[src/rtl/reg_file_8x.sv]
// 8-entry register file: one-hot write port, two registered read ports with
// write-to-read bypass, sticky multi-hot error flag and an 8-cycle scrub.
module reg_file_8x #(
  parameter int WIDTH = 8
) (
  input  logic             clk,
  input  logic             rst_n,
  input  logic [7:0]       we_oh,
  input  logic [WIDTH-1:0] wd,
  input  logic [2:0]       ra0,
  input  logic [2:0]       ra1,
  input  logic             clr,
  output logic [WIDTH-1:0] rd0,
  output logic [WIDTH-1:0] rd1,
  output logic             busy,
  output logic             err
);

  typedef enum logic {
    IDLE  = 1'b0,
    SCRUB = 1'b1
  } state_t;

  state_t           state, state_next;
  logic [2:0]       ptr, ptr_next;
  logic [WIDTH-1:0] mem [8];

  logic multi_hot;
  logic single_hot;
  logic idle_wr;
  logic scrub_start;
  logic wr_en;

  // Clearing the lowest set bit leaves something only when two or more bits are set.
  assign multi_hot   = |(we_oh & (we_oh - 8'd1));
  assign single_hot  = (we_oh != 8'd0) && !multi_hot;
  assign idle_wr     = (state == IDLE) && !clr;
  assign scrub_start = (state == IDLE) && clr;
  assign wr_en       = idle_wr && single_hot;

  always_comb begin
    // NOTE: every output of this block gets a default first, so no path leaves a latch.
    state_next = state;
    ptr_next   = ptr;
    case (state)
      IDLE: begin
        if (clr) begin
          state_next = SCRUB;
          ptr_next   = 3'd0;
        end
      end
      SCRUB: begin
        ptr_next = ptr + 3'd1;
        if (ptr == 3'd7) state_next = IDLE;
      end
    endcase
  end

  // NOTE: state is updated with non-blocking assignments so every flop samples pre-edge values.
  always_ff @(posedge clk or negedge rst_n) begin
    if (!rst_n) begin
      state <= IDLE;
      ptr   <= 3'd0;
      busy  <= 1'b0;
      err   <= 1'b0;
    end else begin
      state <= state_next;
      ptr   <= ptr_next;
      busy  <= (state_next == SCRUB);
      if (scrub_start)            err <= 1'b0;
      else if (idle_wr && multi_hot) err <= 1'b1;
    end
  end

  // NOTE: the storage array is reset explicitly because reset must zero every entry,
  // which rules out mapping it onto a RAM macro without reset.
  always_ff @(posedge clk or negedge rst_n) begin
    if (!rst_n) begin
      for (int i = 0; i < 8; i++) mem[i] <= '0;
    end else begin
      for (int i = 0; i < 8; i++) begin
        if (wr_en && we_oh[i])                        mem[i] <= wd;
        else if ((state == SCRUB) && (ptr == 3'(i)))  mem[i] <= '0;
      end
    end
  end

  // Bypass only covers accepted writes; scrub zeroing is seen one cycle later.
  always_ff @(posedge clk or negedge rst_n) begin
    if (!rst_n) begin
      rd0 <= '0;
      rd1 <= '0;
    end else begin
      rd0 <= (wr_en && we_oh[ra0]) ? wd : mem[ra0];
      rd1 <= (wr_en && we_oh[ra1]) ? wd : mem[ra1];
    end
  end

endmodule
[config.mk]
export PLATFORM = asap7
export DESIGN_NAME = reg_file_8x
export DESIGN_NICKNAME = d
export VERILOG_FILES = /design/src/rtl/reg_file_8x.sv
export SDC_FILE = /design/constraint.sdc
export NUM_CORES = 1
export LEC_CHECK = 0
export CAP_MARGIN = 0
export CORE_MARGIN = 0.75
export CORE_UTILIZATION = 58
export CORNER = TC
export CTS_CLUSTER_SIZE = 24
export DETAILED_ROUTE_END_ITERATION = 8
export DONT_BUFFER_PORTS = 1
export PLACE_DENSITY = 0.76
export SYNTH_ARGS = -nofsm -noshare
export SYNTH_HDL_FRONTEND = slang
export SYNTH_SLANG_ARGS = --single-unit
[constraint.sdc]
# times in ps, capacitances in fF
create_clock -name clk -period 370 [get_ports clk]
set_input_delay 37 -clock clk [delete_from_list [all_inputs] [get_ports clk]]
set_output_delay 37 -clock clk [all_outputs]
set_load 2 [all_outputs]
==> impl_metrics.py, run 1 <==
metrics = {
    "timing": {
        "tightest_slew_ps": 171.2,
        "max_freq_mhz": 3330,
        "hold_viol": 0,
        "slew_violations": 0,
        "rsz0062_at_grt": "false",
        "finalCritPeriodShare_pct": 81.16,
        "skew_ps": 5.779,
        "finalCriticalPeriod_ps": 300.3,
        "slew_headroom_pct": 46.51,
        "fin_setup_tns_ps": 0,
        "setup_viol": 0,
        "holdWs_ps": 2.237,
    },
    "cells_and_area": {
        "layout_common_cells": "DFFASRHQNx1, TIEHIx1, NAND2x1",
        "postLayoutCoreUtil_pct": 62.21,
        "fin_cells": 760,
        "nets": 692,
        "drive_above_1_share_pct": 29.32,
        "area_delta_synth_final_pct": 5.532,
        "fillers": 754,
        "n_antenna_cell": 0,
    },
    "pwr": {
        "pwr-share-clk_pct": 28.5,
        "p_sw_share_pct": 38.95,
        "seqPwrFrac_pct": 38.2,
        "p_total_uw": 608.9,
        "peakVddDrop_v": 0.003244,
        "leakage_uw": 0.06198,
        "intPower_uw": 371.7,
        "netSwitchingPower_uw": 237.1,
        "p_comb_share_pct": 33.2,
        "power.density_nw_per_um2": 6842,
    },
    "clock_tree": {
        "cts_buffer_depth": 2,
        "cts_tree": "done",
        "cts.sinks": 85,
        "clkTransAtPathRegs_ps": 27,
        "clk_latency_ps": 66,
        "cts_inserted_buffers": 9,
        "cts_max_level": 3,
        "cts-root-buf": "BUFx4",
    },
    "critical_path": {
        "crit_chain": "INVx2, AO211x2, AOI211x1, BUFx6f, AND2x4, AO21x2, BUFx2",
        "cp-endpoint": "mem[54]",
        "required_ps": 419,
        "crit_type": "register to register",
        "r2r_start": "state",
        "crit_start": "state",
        "critical_path_arrival_ps": 350,
        "critPathCaptureType": "register",
        "slowest_delay_ps": 67,
        "rr_worst_depth": 7,
        "cp_slowest_cell": "DFFASRHQNx1",
        "reg2reg_to": "mem[54]",
        "rrSetupSlack_ps": 70,
        "cp-start-kind": "register",
        "crit_fanout": 63,
    },
    "synthesis": {
        "ys_seq_area_share_pct": 38.21,
        "synth_area_leaders": "DFFASRHQNx1, OA211x2, AOI211x1",
        "synth_cell_type_count": 33,
        "syn_area_sq_um": 84.33,
        "syn_inst": 602,
        "synth_area_leader_cell": "DFFASRHQNx1",
        "yosys_warnings": 1,
        "syn-mean-instance-area_sq_um": 0.1401,
        "synth_top_area_share_pct": 38.21,
        "ys_ff_latch": 85,
    },
    "placement": {
        "gp_congestion": 0.5942,
        "portBuffers": 0,
        "dp_cells": 718,
        "dpl.hpwl_um": 1305,
    },
    "detailed_routing": {
        "drc": 0,
        "dr_total_vias": 6303,
        "drt_iter0_drc": 197,
        "viasPerCell": 8.293,
        "dr.pass1.iters": 4,
        "wl_um": 1926,
        "wire_per_inst_um": 2.534,
        "final_antenna_net_count": 0,
    },
    "global_routing": {
        "grt_pass1_wl_um": 2961,
        "grt_overflow": 0,
        "track_usage_pct": 13.24,
        "grt_pass1_vias": 5386,
        "grt_max_degree": 84,
    },
    "min_path": {
        "hp-class": "primary input to register",
    },
    "floorplan": {
        "io_pins": 43,
        "rows": 44,
        "die_w_um": 13.56,
        "fp.coreArea_sq_um": 143.1,
        "dieHeight_um": 13.56,
        "start_util_pct": 58.95,
        "die_area_sq_um": 183.8,
    },
    "outcome": {
        "outcome": "finished clean",
    },
    "run": {
        "drv_cap": 0,
    },
}
[power by group through the flow]
| stage | clock network [uW] | registers [uW] | logic (uW) |
|---|---|---|---|
| floorplan | 0 | 230 | 195 |
| detailed placement | 0 | 239 | 181 |
| CTS | 173 | 233 | 199 |
| global placement | 0 | 237 | 178 |
| finish | 174 | 233 | 202 |
| global route | 182 | 235 | 211 |
[sequential cells by signal, summed over array words and instances (netlist names)]
| register | cells |
|---|---|
| rd1 | 8 |
| ptr | 3 |
| err | 1 |
| rd0 | 8 |
| mem | 64 |
| state | 1 |
[synthesized netlist by cell type, drive strengths merged]
master	count
DFFASRHQN	85
NAND2	66
OA211	65
BUF	60
INV	60
AO21	50
OA21	42
AOI211	41
OR3	36
OAI21	26
AO32	16
AND2	12
NOR2	9
AND3	6
OR4	5
OR2	4
AND4	3
OA22	3
AOI22	2
MAJ	2
NAND3	2
XOR2	2
AO211	1
AOI21	1
OR5	1
TIEHI	1
XNOR2	1
[metal layers]
metal  routed length [um]  part of all wire (%)  track usage, %  up-vias
M1                      -                     -               -     2189
M2                    638                    33           32.44     3478
M3                    920                    48           25.34      601
M4                    321                    17           3.813       35
M5                     46                   2.4           3.484        0
M6                      0                     0               0        0
M7                      0                     0               0        -
[through the flow]
step / cell area (sq um) / setup slack (ps)
after detailed placement: 85.19 / 59.33
after CTS: 88.85 / 75.21
final: 89.00 / 69.71
after global placement: 85.19 / 62.07
after global routing: 89.00 / 62.81
after floorplan: 88.00 / 90.08
[how the worst min path moves through the flow]
stage	from	to	slack [ps]	depth (start not counted)
after floorplan	rst_n	err	16	0
after global placement	rst_n	state	18	0
after detailed placement	rst_n	state	18	0
after CTS	we_oh[3]	mem[34]	0.3	2
after global routing	we_oh[4]	mem[31]	1	3
final	we_oh[4]	mem[25]	2	3
[layout make-up]
class                           instances  area [sq um]  area share, %
Clock buffer                           14         1.648          1.851
Clock inverter                          2        0.1604         0.1802
Inverter                               60         2.639          2.965
Multi-Input combinational cell        396         43.64          49.03
Sequential cell                        85         32.22          36.21
Tap cell                               88         2.566          2.883
Tie cell                               85         3.718          4.178
Timing Repair Buffer                   30         2.406          2.703
[critical path: cells and delay by family, from the launching register on]
family          cells  cell delay, ps
buf+inv             3              84
compound gates      3              70
flops               1              67
simple gates        1              43
[cells by family (layout without fill, tap and decap cells)]
group / after synthesis / after routing / synth area share, %
AOI/OAI and AO/OA: 247 / 247 / 35.13
adders and majority gates: 2 / 2 / 0.3112
xor gates and xnor gates: 3 / 3 / 0.5705
other: 1 / 85 / 0.05187
DFF: 85 / 85 / 38.21
buffers and inverters: 120 / 106 / 9.993
and+or+nand+nor: 144 / 144 / 15.73
[timing repair]
| action | 4_1_cts | 5_1_grt |
|---|---|---|
| hold buffers | 24 | 2 |
| hold endpoints to repair | 169 | 14 |
| setup buffers | 0 | 0 |
No activity file was read; power rests on OpenSTA's default activity.
==> run 2: changes to the inputs <==
--- a/config.mk
+++ b/config.mk
@@ -12,7 +12,7 @@
 export CTS_CLUSTER_SIZE = 24
 export DETAILED_ROUTE_END_ITERATION = 8
 export DONT_BUFFER_PORTS = 1
-export PLACE_DENSITY = 0.76
+export PLACE_DENSITY = 0.79
 export SYNTH_ARGS = -nofsm -noshare
 export SYNTH_HDL_FRONTEND = slang
 export SYNTH_SLANG_ARGS = --single-unit
==> constraint.sdc (replaced) <==
# times in ps, capacitances in fF
create_clock -name clk -period 260 [get_ports clk]
set_input_delay 26 -clock clk [delete_from_list [all_inputs] [get_ports clk]]
set_output_delay 26 -clock clk [all_outputs]
set_load 2 [all_outputs]
==> run 2 against run 1 <==
Net effect:
- the run now ends with negative hold slack, negative setup slack unresolved
- clock power rose by 42%
- count of clock-buffer cells in the layout stayed put
- die area did not move
- sequential share of layout area is 1.6 points lower
- critical path depth did not move
- worst setup slack worse by 94 ps
- sequential power grew 42%
- via count rose by 1.3%
- critical path type unchanged
- highest routed layer unchanged
==> impl_metrics.py, run 2 (synthesis gave the netlist of run 1 again) <==
metrics = {
    "outcome": {
        "outcome": "finished with violations",
        "violations": "negative hold slack, negative setup slack",
    },
    "timing": {
        "slew_violations": 0,
        "holdWs_ps": -3.066,
        "rsz0062_at_grt": "true",
        "setup_viol": 79,
        "max_freq_mhz": 3514,
        "slew_headroom_pct": 54.06,
        "finalCritPeriodShare_pct": 109.5,
        "skew_ps": 4.384,
        "hold_viol": 3,
        "tightest_slew_ps": 147.0,
        "timing.final.ws_setup_ps": -24.59,
        "finalCriticalPeriod_ps": 284.6,
    },
    "clock_tree": {
        "clkTransAtPathRegs_ps": 25,
        "cts_inserted_buffers": 9,
        "cts.sinks": 85,
        "cts-root-buf": "BUFx4",
        "cts_buffer_depth": 2,
        "clk_latency_ps": 66,
        "cts_max_level": 3,
        "cts_tree": "done",
    },
    "floorplan": {
        "fp.coreArea_sq_um": 143.1,
        "io_pins": 43,
        "die_w_um": 13.56,
        "dieHeight_um": 13.56,
        "rows": 44,
        "die_area_sq_um": 183.8,
        "start_util_pct": 58.95,
    },
    "critical_path": {
        "critPathCaptureType": "register",
        "rrSetupSlack_ps": -25,
        "critical_path_arrival_ps": 334,
        "required_ps": 309,
        "crit_type": "register to register",
        "cp-start-kind": "register",
        "crit_start": "state",
        "r2r_start": "state",
        "crit_fanout": 8,
    },
    "pwr": {
        "leakage_uw": 0.07207,
        "power.density_nw_per_um2": 9632,
        "p_total_uw": 897.8,
        "peakVddDrop_v": 0.004188,
    },
    "detailed_routing": {
        "drt_iter0_drc": 237,
        "dr_total_vias": 6387,
        "wl_um": 1979,
        "top_layer": "M5",
        "dr.pass1.iters": 4,
        "drc": 0,
        "wire_per_inst_um": 2.505,
        "viasPerCell": 8.085,
        "wl_m4_um": 322,
        "route.m3.wl_um": 975,
        "final_antenna_net_count": 0,
        "drt-m2-wl_um": 627,
    },
    "cells_and_area": {
        "area_delta_synth_final_pct": 10.53,
        "layout_common_cells": "DFFASRHQNx1, TIEHIx1, NAND2x1",
        "largest_register": "mem",
        "n_antenna_cell": 0,
        "largest_register_ffs": 64,
        "top_regs": "mem: 64 flops, rd0: 8 flops, rd1: 8 flops",
        "nets": 722,
        "drive_above_1_share_pct": 32.34,
    },
    "global_routing": {
        "track_usage_pct": 13.58,
        "grt_pass1_wl_um": 3027,
        "grt_pass1_vias": 5557,
        "grt_overflow": 0,
        "grt_max_degree": 86,
    },
    "placement": {
        "portBuffers": 0,
        "dpl.hpwl_um": 1336,
        "gp_congestion": 0.6022,
    },
    "run": {
        "drv_cap": 0,
    },
    "min_path": {
        "hp-class": "primary input to asynchronous set/reset pin",
    },
}
## run 2: cell types whose count changed in the layout (fill, tap and decap cells not counted), sizes merged
cell and change:
BUF +30
## run 2: layout make-up
cell class	count	area (sq um)
clock buffer	14	1.618
clock inverter	2	0.1750
fill	734	49.85
inverter	60	2.697
multi-input combinational	396	43.81
sequential	85	32.22
tap	88	2.566
tie	85	3.718
timing repair buffer	60	6.401
## run 2: path summary, 6_finish.rpt
path | cells past startpoint | to
hold / removal | 3 | ptr[2]
setup / recovery | 7 | rd1[4]
max in group asynchronous | 3 | mem[54]
setup reg to reg | 7 | rd1[4]
min in group clk | 4 | state
hold reg to reg | 2 | mem[56]
## run 2: through the flow
stage	utilization, %	instances	setup slack [ps]	area [sq um]	setup TNS [ps]
after floorplan	-	686	0.1792	88.14	0
after global placement	61.06	734	-12.78	87.35	-408.6
after detailed placement	61.06	734	-20.31	87.35	-773.0
after CTS	64.15	775	-17.92	91.77	-708.0
after global routing	65.15	790	-29.57	93.21	-1490
final	65.15	790	-24.59	93.21	-1123
## run 2: repair_timing
action,4_1_cts,5_1_grt
endpoints found under the hold margin,170,31
pin swaps,18,7
gates cloned,4,0
hold buffers,19,9
setup buffers,2,6
endpoints found under the setup margin,37,80
## run 2: power breakdown
group	internal (uW)	leakage, uW	total (uW)	switching (uW)
Clock	115	0.00220	247	132
Sequential	293	0.0127	331	38.2
Combinational	141	0.0572	319	178
## run 2: worst max-delay path, cell delays in order (launching register included)
cell and delay [ps]:
DFFASRHQNx1 80, INVx6 14, AO211x2 26, AOI211x1 26, BUFx10 46, BUFx6f 21, NAND3x2 21, OA21x2 30
## run 2: metal layers
metal | track usage, % | vias up
M2 | 31.44 | 3470
M6 | 0 | 0
M1 | - | 2247
M5 | 3.624 | 0
M4 | 4.434 | 63
M3 | 27.03 | 607
M7 | 0 | -
==> run 3: changes to the inputs <==
--- a/config.mk
+++ b/config.mk
@@ -5,6 +5,7 @@
 export SDC_FILE = /design/constraint.sdc
 export NUM_CORES = 1
 export LEC_CHECK = 0
+export ABC_AREA = 1
 export CAP_MARGIN = 0
 export CORE_MARGIN = 0.75
 export CORE_UTILIZATION = 58
==> run 3 against run 2 <==
Net effect:
- the run still ends with negative hold slack, negative setup slack unresolved
- routed wire length decreased by 1.7%
- global-route usage decreased by 0.13 points
- design area increased by 1.3%
- count of clock-buffer cells in the layout decreased by 4
- sequential cell count unchanged
- sequential share of layout area decreased by 0.44 points
- worst setup slack improved by 13 ps
- sequential power decreased by 11%
- worst hold slack got worse by 40 ps
- register-to-register slack improved by 13 ps
- via count decreased by 2.9%
- largest cell class unchanged
==> impl_metrics.py, run 3 <==
metrics = {
    "outcome": {
        "outcome": "finished with violations",
        "violations": "negative hold slack, negative setup slack",
    },
    "timing": {
        "slew_headroom_pct": 55.19,
        "holdWs_ps": -43.18,
        "hold_viol": 35,
        "skew_ps": 4.415,
        "finalCritPeriodShare_pct": 104.5,
        "rsz0062_at_grt": "true",
        "timing.final.ws_setup_ps": -11.66,
        "finalCriticalPeriod_ps": 271.7,
        "tightest_slew_ps": 143.4,
        "setup_viol": 30,
        "slew_violations": 0,
        "max_freq_mhz": 3681,
    },
    "floorplan": {
        "die_area_sq_um": 185.3,
        "io_pins": 43,
        "start_util_pct": 59.22,
        "dieHeight_um": 13.61,
        "rows": 44,
        "fp.coreArea_sq_um": 143.7,
        "die_w_um": 13.61,
    },
    "synthesis": {
        "synth_cell_type_count": 30,
        "syn-mean-instance-area_sq_um": 0.1407,
        "ys_seq_area_share_pct": 37.86,
        "synth_most_common_cell": "AO21x1",
        "synth_area_leaders": "DFFASRHQNx1, AO21x1, NAND3x1",
        "synth_top_area_share_pct": 37.86,
        "dominantRegCellSynth": "DFFASRHQNx1",
        "syn_area_sq_um": 85.10,
        "ys_top_cells_by_count": "AO21x1, DFFASRHQNx1, OAI21x1",
        "syn_inst": 605,
        "synth_area_leader_cell": "DFFASRHQNx1",
        "synth-async-reset-ratio_pct": 100.0,
        "ys_ff_latch": 85,
        "yosys_warnings": 1,
    },
    "detailed_routing": {
        "top_layer": "M6",
        "wire_per_inst_um": 2.416,
        "drt-m2-wl_um": 596,
        "dr_total_vias": 6200,
        "wl_m4_um": 295,
        "wl_um": 1945,
        "route.m3.wl_um": 994,
        "final_antenna_net_count": 0,
        "viasPerCell": 7.702,
        "drt_iter0_drc": 166,
        "drc": 0,
        "dr.pass1.iters": 4,
    },
    "cells_and_area": {
        "fillers": 725,
        "largest_register_ffs": 64,
        "area_delta_synth_final_pct": 10.95,
        "top_regs": "mem: 64 flops, rd0: 8 flops, rd1: 8 flops",
        "drive_above_1_share_pct": 16.04,
        "layout_commonest_cell": "AO21x1",
        "fin_cells": 805,
        "final_area_sq_um": 94.42,
        "layout_common_cells": "AO21x1, DFFASRHQNx1, TIEHIx1",
        "largest_register": "mem",
        "n_antenna_cell": 0,
        "nets": 737,
    },
    "min_path": {
        "hp-class": "primary input to register",
    },
    "global_routing": {
        "grt_overflow": 0,
        "grt_pass1_wl_um": 3001,
        "grt_max_degree": 86,
        "track_usage_pct": 13.46,
        "grt_pass1_vias": 5638,
    },
    "pwr": {
        "peakVddDrop_v": 0.002942,
        "power.density_nw_per_um2": 9178,
        "leakage_uw": 0.06908,
    },
    "critical_path": {
        "crit_start": "state",
        "rr_worst_depth": 9,
        "crit_fanout": 8,
        "crit_type": "register to register",
        "rrSetupSlack_ps": -12,
        "critical_path_arrival_ps": 322,
        "r2r_start": "state",
        "required_ps": 310,
        "cp-start-kind": "register",
        "critPathCaptureType": "register",
        "cp-endpoint": "rd0[6]",
        "reg2reg_to": "rd0[6]",
    },
    "clock_tree": {
        "cts.sinks": 85,
        "cts-root-buf": "BUFx4",
        "cts_tree": "done",
        "cts_inserted_buffers": 9,
        "cts_buffer_depth": 2,
        "cts_max_level": 3,
        "clkTransAtPathRegs_ps": 29,
        "clk_latency_ps": 67,
    },
    "placement": {
        "dpl.hpwl_um": 1321,
        "dp_cells": 754,
        "gp_congestion": 0.5684,
        "portBuffers": 0,
        "place_area_sq_um": 89.84,
    },
    "run": {
        "drv_cap": 0,
    },
}
[run 3: changes by cell type in the layout (fill, tap and decap cells not counted), moves of 19 or more]
cell      delta
OA211x2     -64
AOI21x1     +19
NAND3x1     +64
NOR2x1      +27
OA21x2      -26
OAI21x1     +51
INVx1       -23
OR3x1       -30
AO21x1     +128
AOI211x1    -40
NAND2x1     -41
[run 3: metal layers]
layer  global-route usage [%]  vias to the layer above
M7                          0                        -
M4                      2.922                       54
M2                      31.28                     3410
M3                      27.68                      521
M1                          -                     2213
M6                          0                        0
M5                      3.932                        2
[run 3: power by group]
group	total, uW	switching, uW	internal (uW)	leakage, uW
Clock	242	151	91.3	0.00205
Sequential	295	25.3	269	0.0125
Combinational	330	197	133	0.0546
[run 3: area by class of cell]
class	instances	area, sq um	area share, %
clock buffer	10	1.123	1.189
multi-input combinational	426	45.97	48.69
tie	85	3.718	3.938
timing repair buffer	64	6.357	6.733
tap	88	2.566	2.718
sequential	85	32.22	34.13
clock inverter	6	0.5540	0.5868
inverter	41	1.910	2.023
[run 3: repair_timing]
action | in CTS | in global routing
hold buffers | 25 | 5
endpoints found under the hold margin | 170 | 55
endpoints found under the setup margin | 32 | 70
pin swaps | 8 | 5
setup buffers | 2 | 3
[run 3: worst min path at each step]
stage | from | endpoint | slack [ps] | cells after the start
after floorplan | rst_n | err | 5 | 0
after global routing | wd[0] | rd1[0] | -47 | 2
final | wd[0] | rd1[0] | -43 | 2
after detailed placement | rst_n | mem[5] | 7 | 0
after global placement | rst_n | mem[30] | 9 | 0
after CTS | wd[0] | rd0[0] | -44 | 2
[run 3: kinds of logic (layout without fill, tap and decap cells)]
group	Yosys count	count (layout)	synth area share (%)
other cells	1	85	0.05140
compound gates	280	280	32.64
flops	85	85	37.86
buf+inv	93	121	8.138
simple gates	146	146	21.31
[run 3: per-stage QoR]
stage	total power (uW)	hold WS (ps)	utilization [%]	TNS, ps	setup slack [ps]
final	866.6	-43.18	65.71	-126.0	-11.66
after global routing	893.9	-47.29	65.71	-490.9	-19.32
after CTS	858.7	-44.48	65.27	-79.17	-8.346
after floorplan	545.0	4.837	-	0	2.068
after global placement	577.0	8.612	62.52	-5.254	-1.446
after detailed placement	581.4	7.325	62.52	-118.0	-9.779
[run 3: worst max-delay path, cell delays in order (launching register included)]
cell         delay (ps)
DFFASRHQNx1          79
INVx5                15
NOR2x2               12
INVx2                 8
AO21x2               21
NOR2x2               22
BUFx6f               29
NAND2x2              29
NOR2x1               23
NOR2x1               13
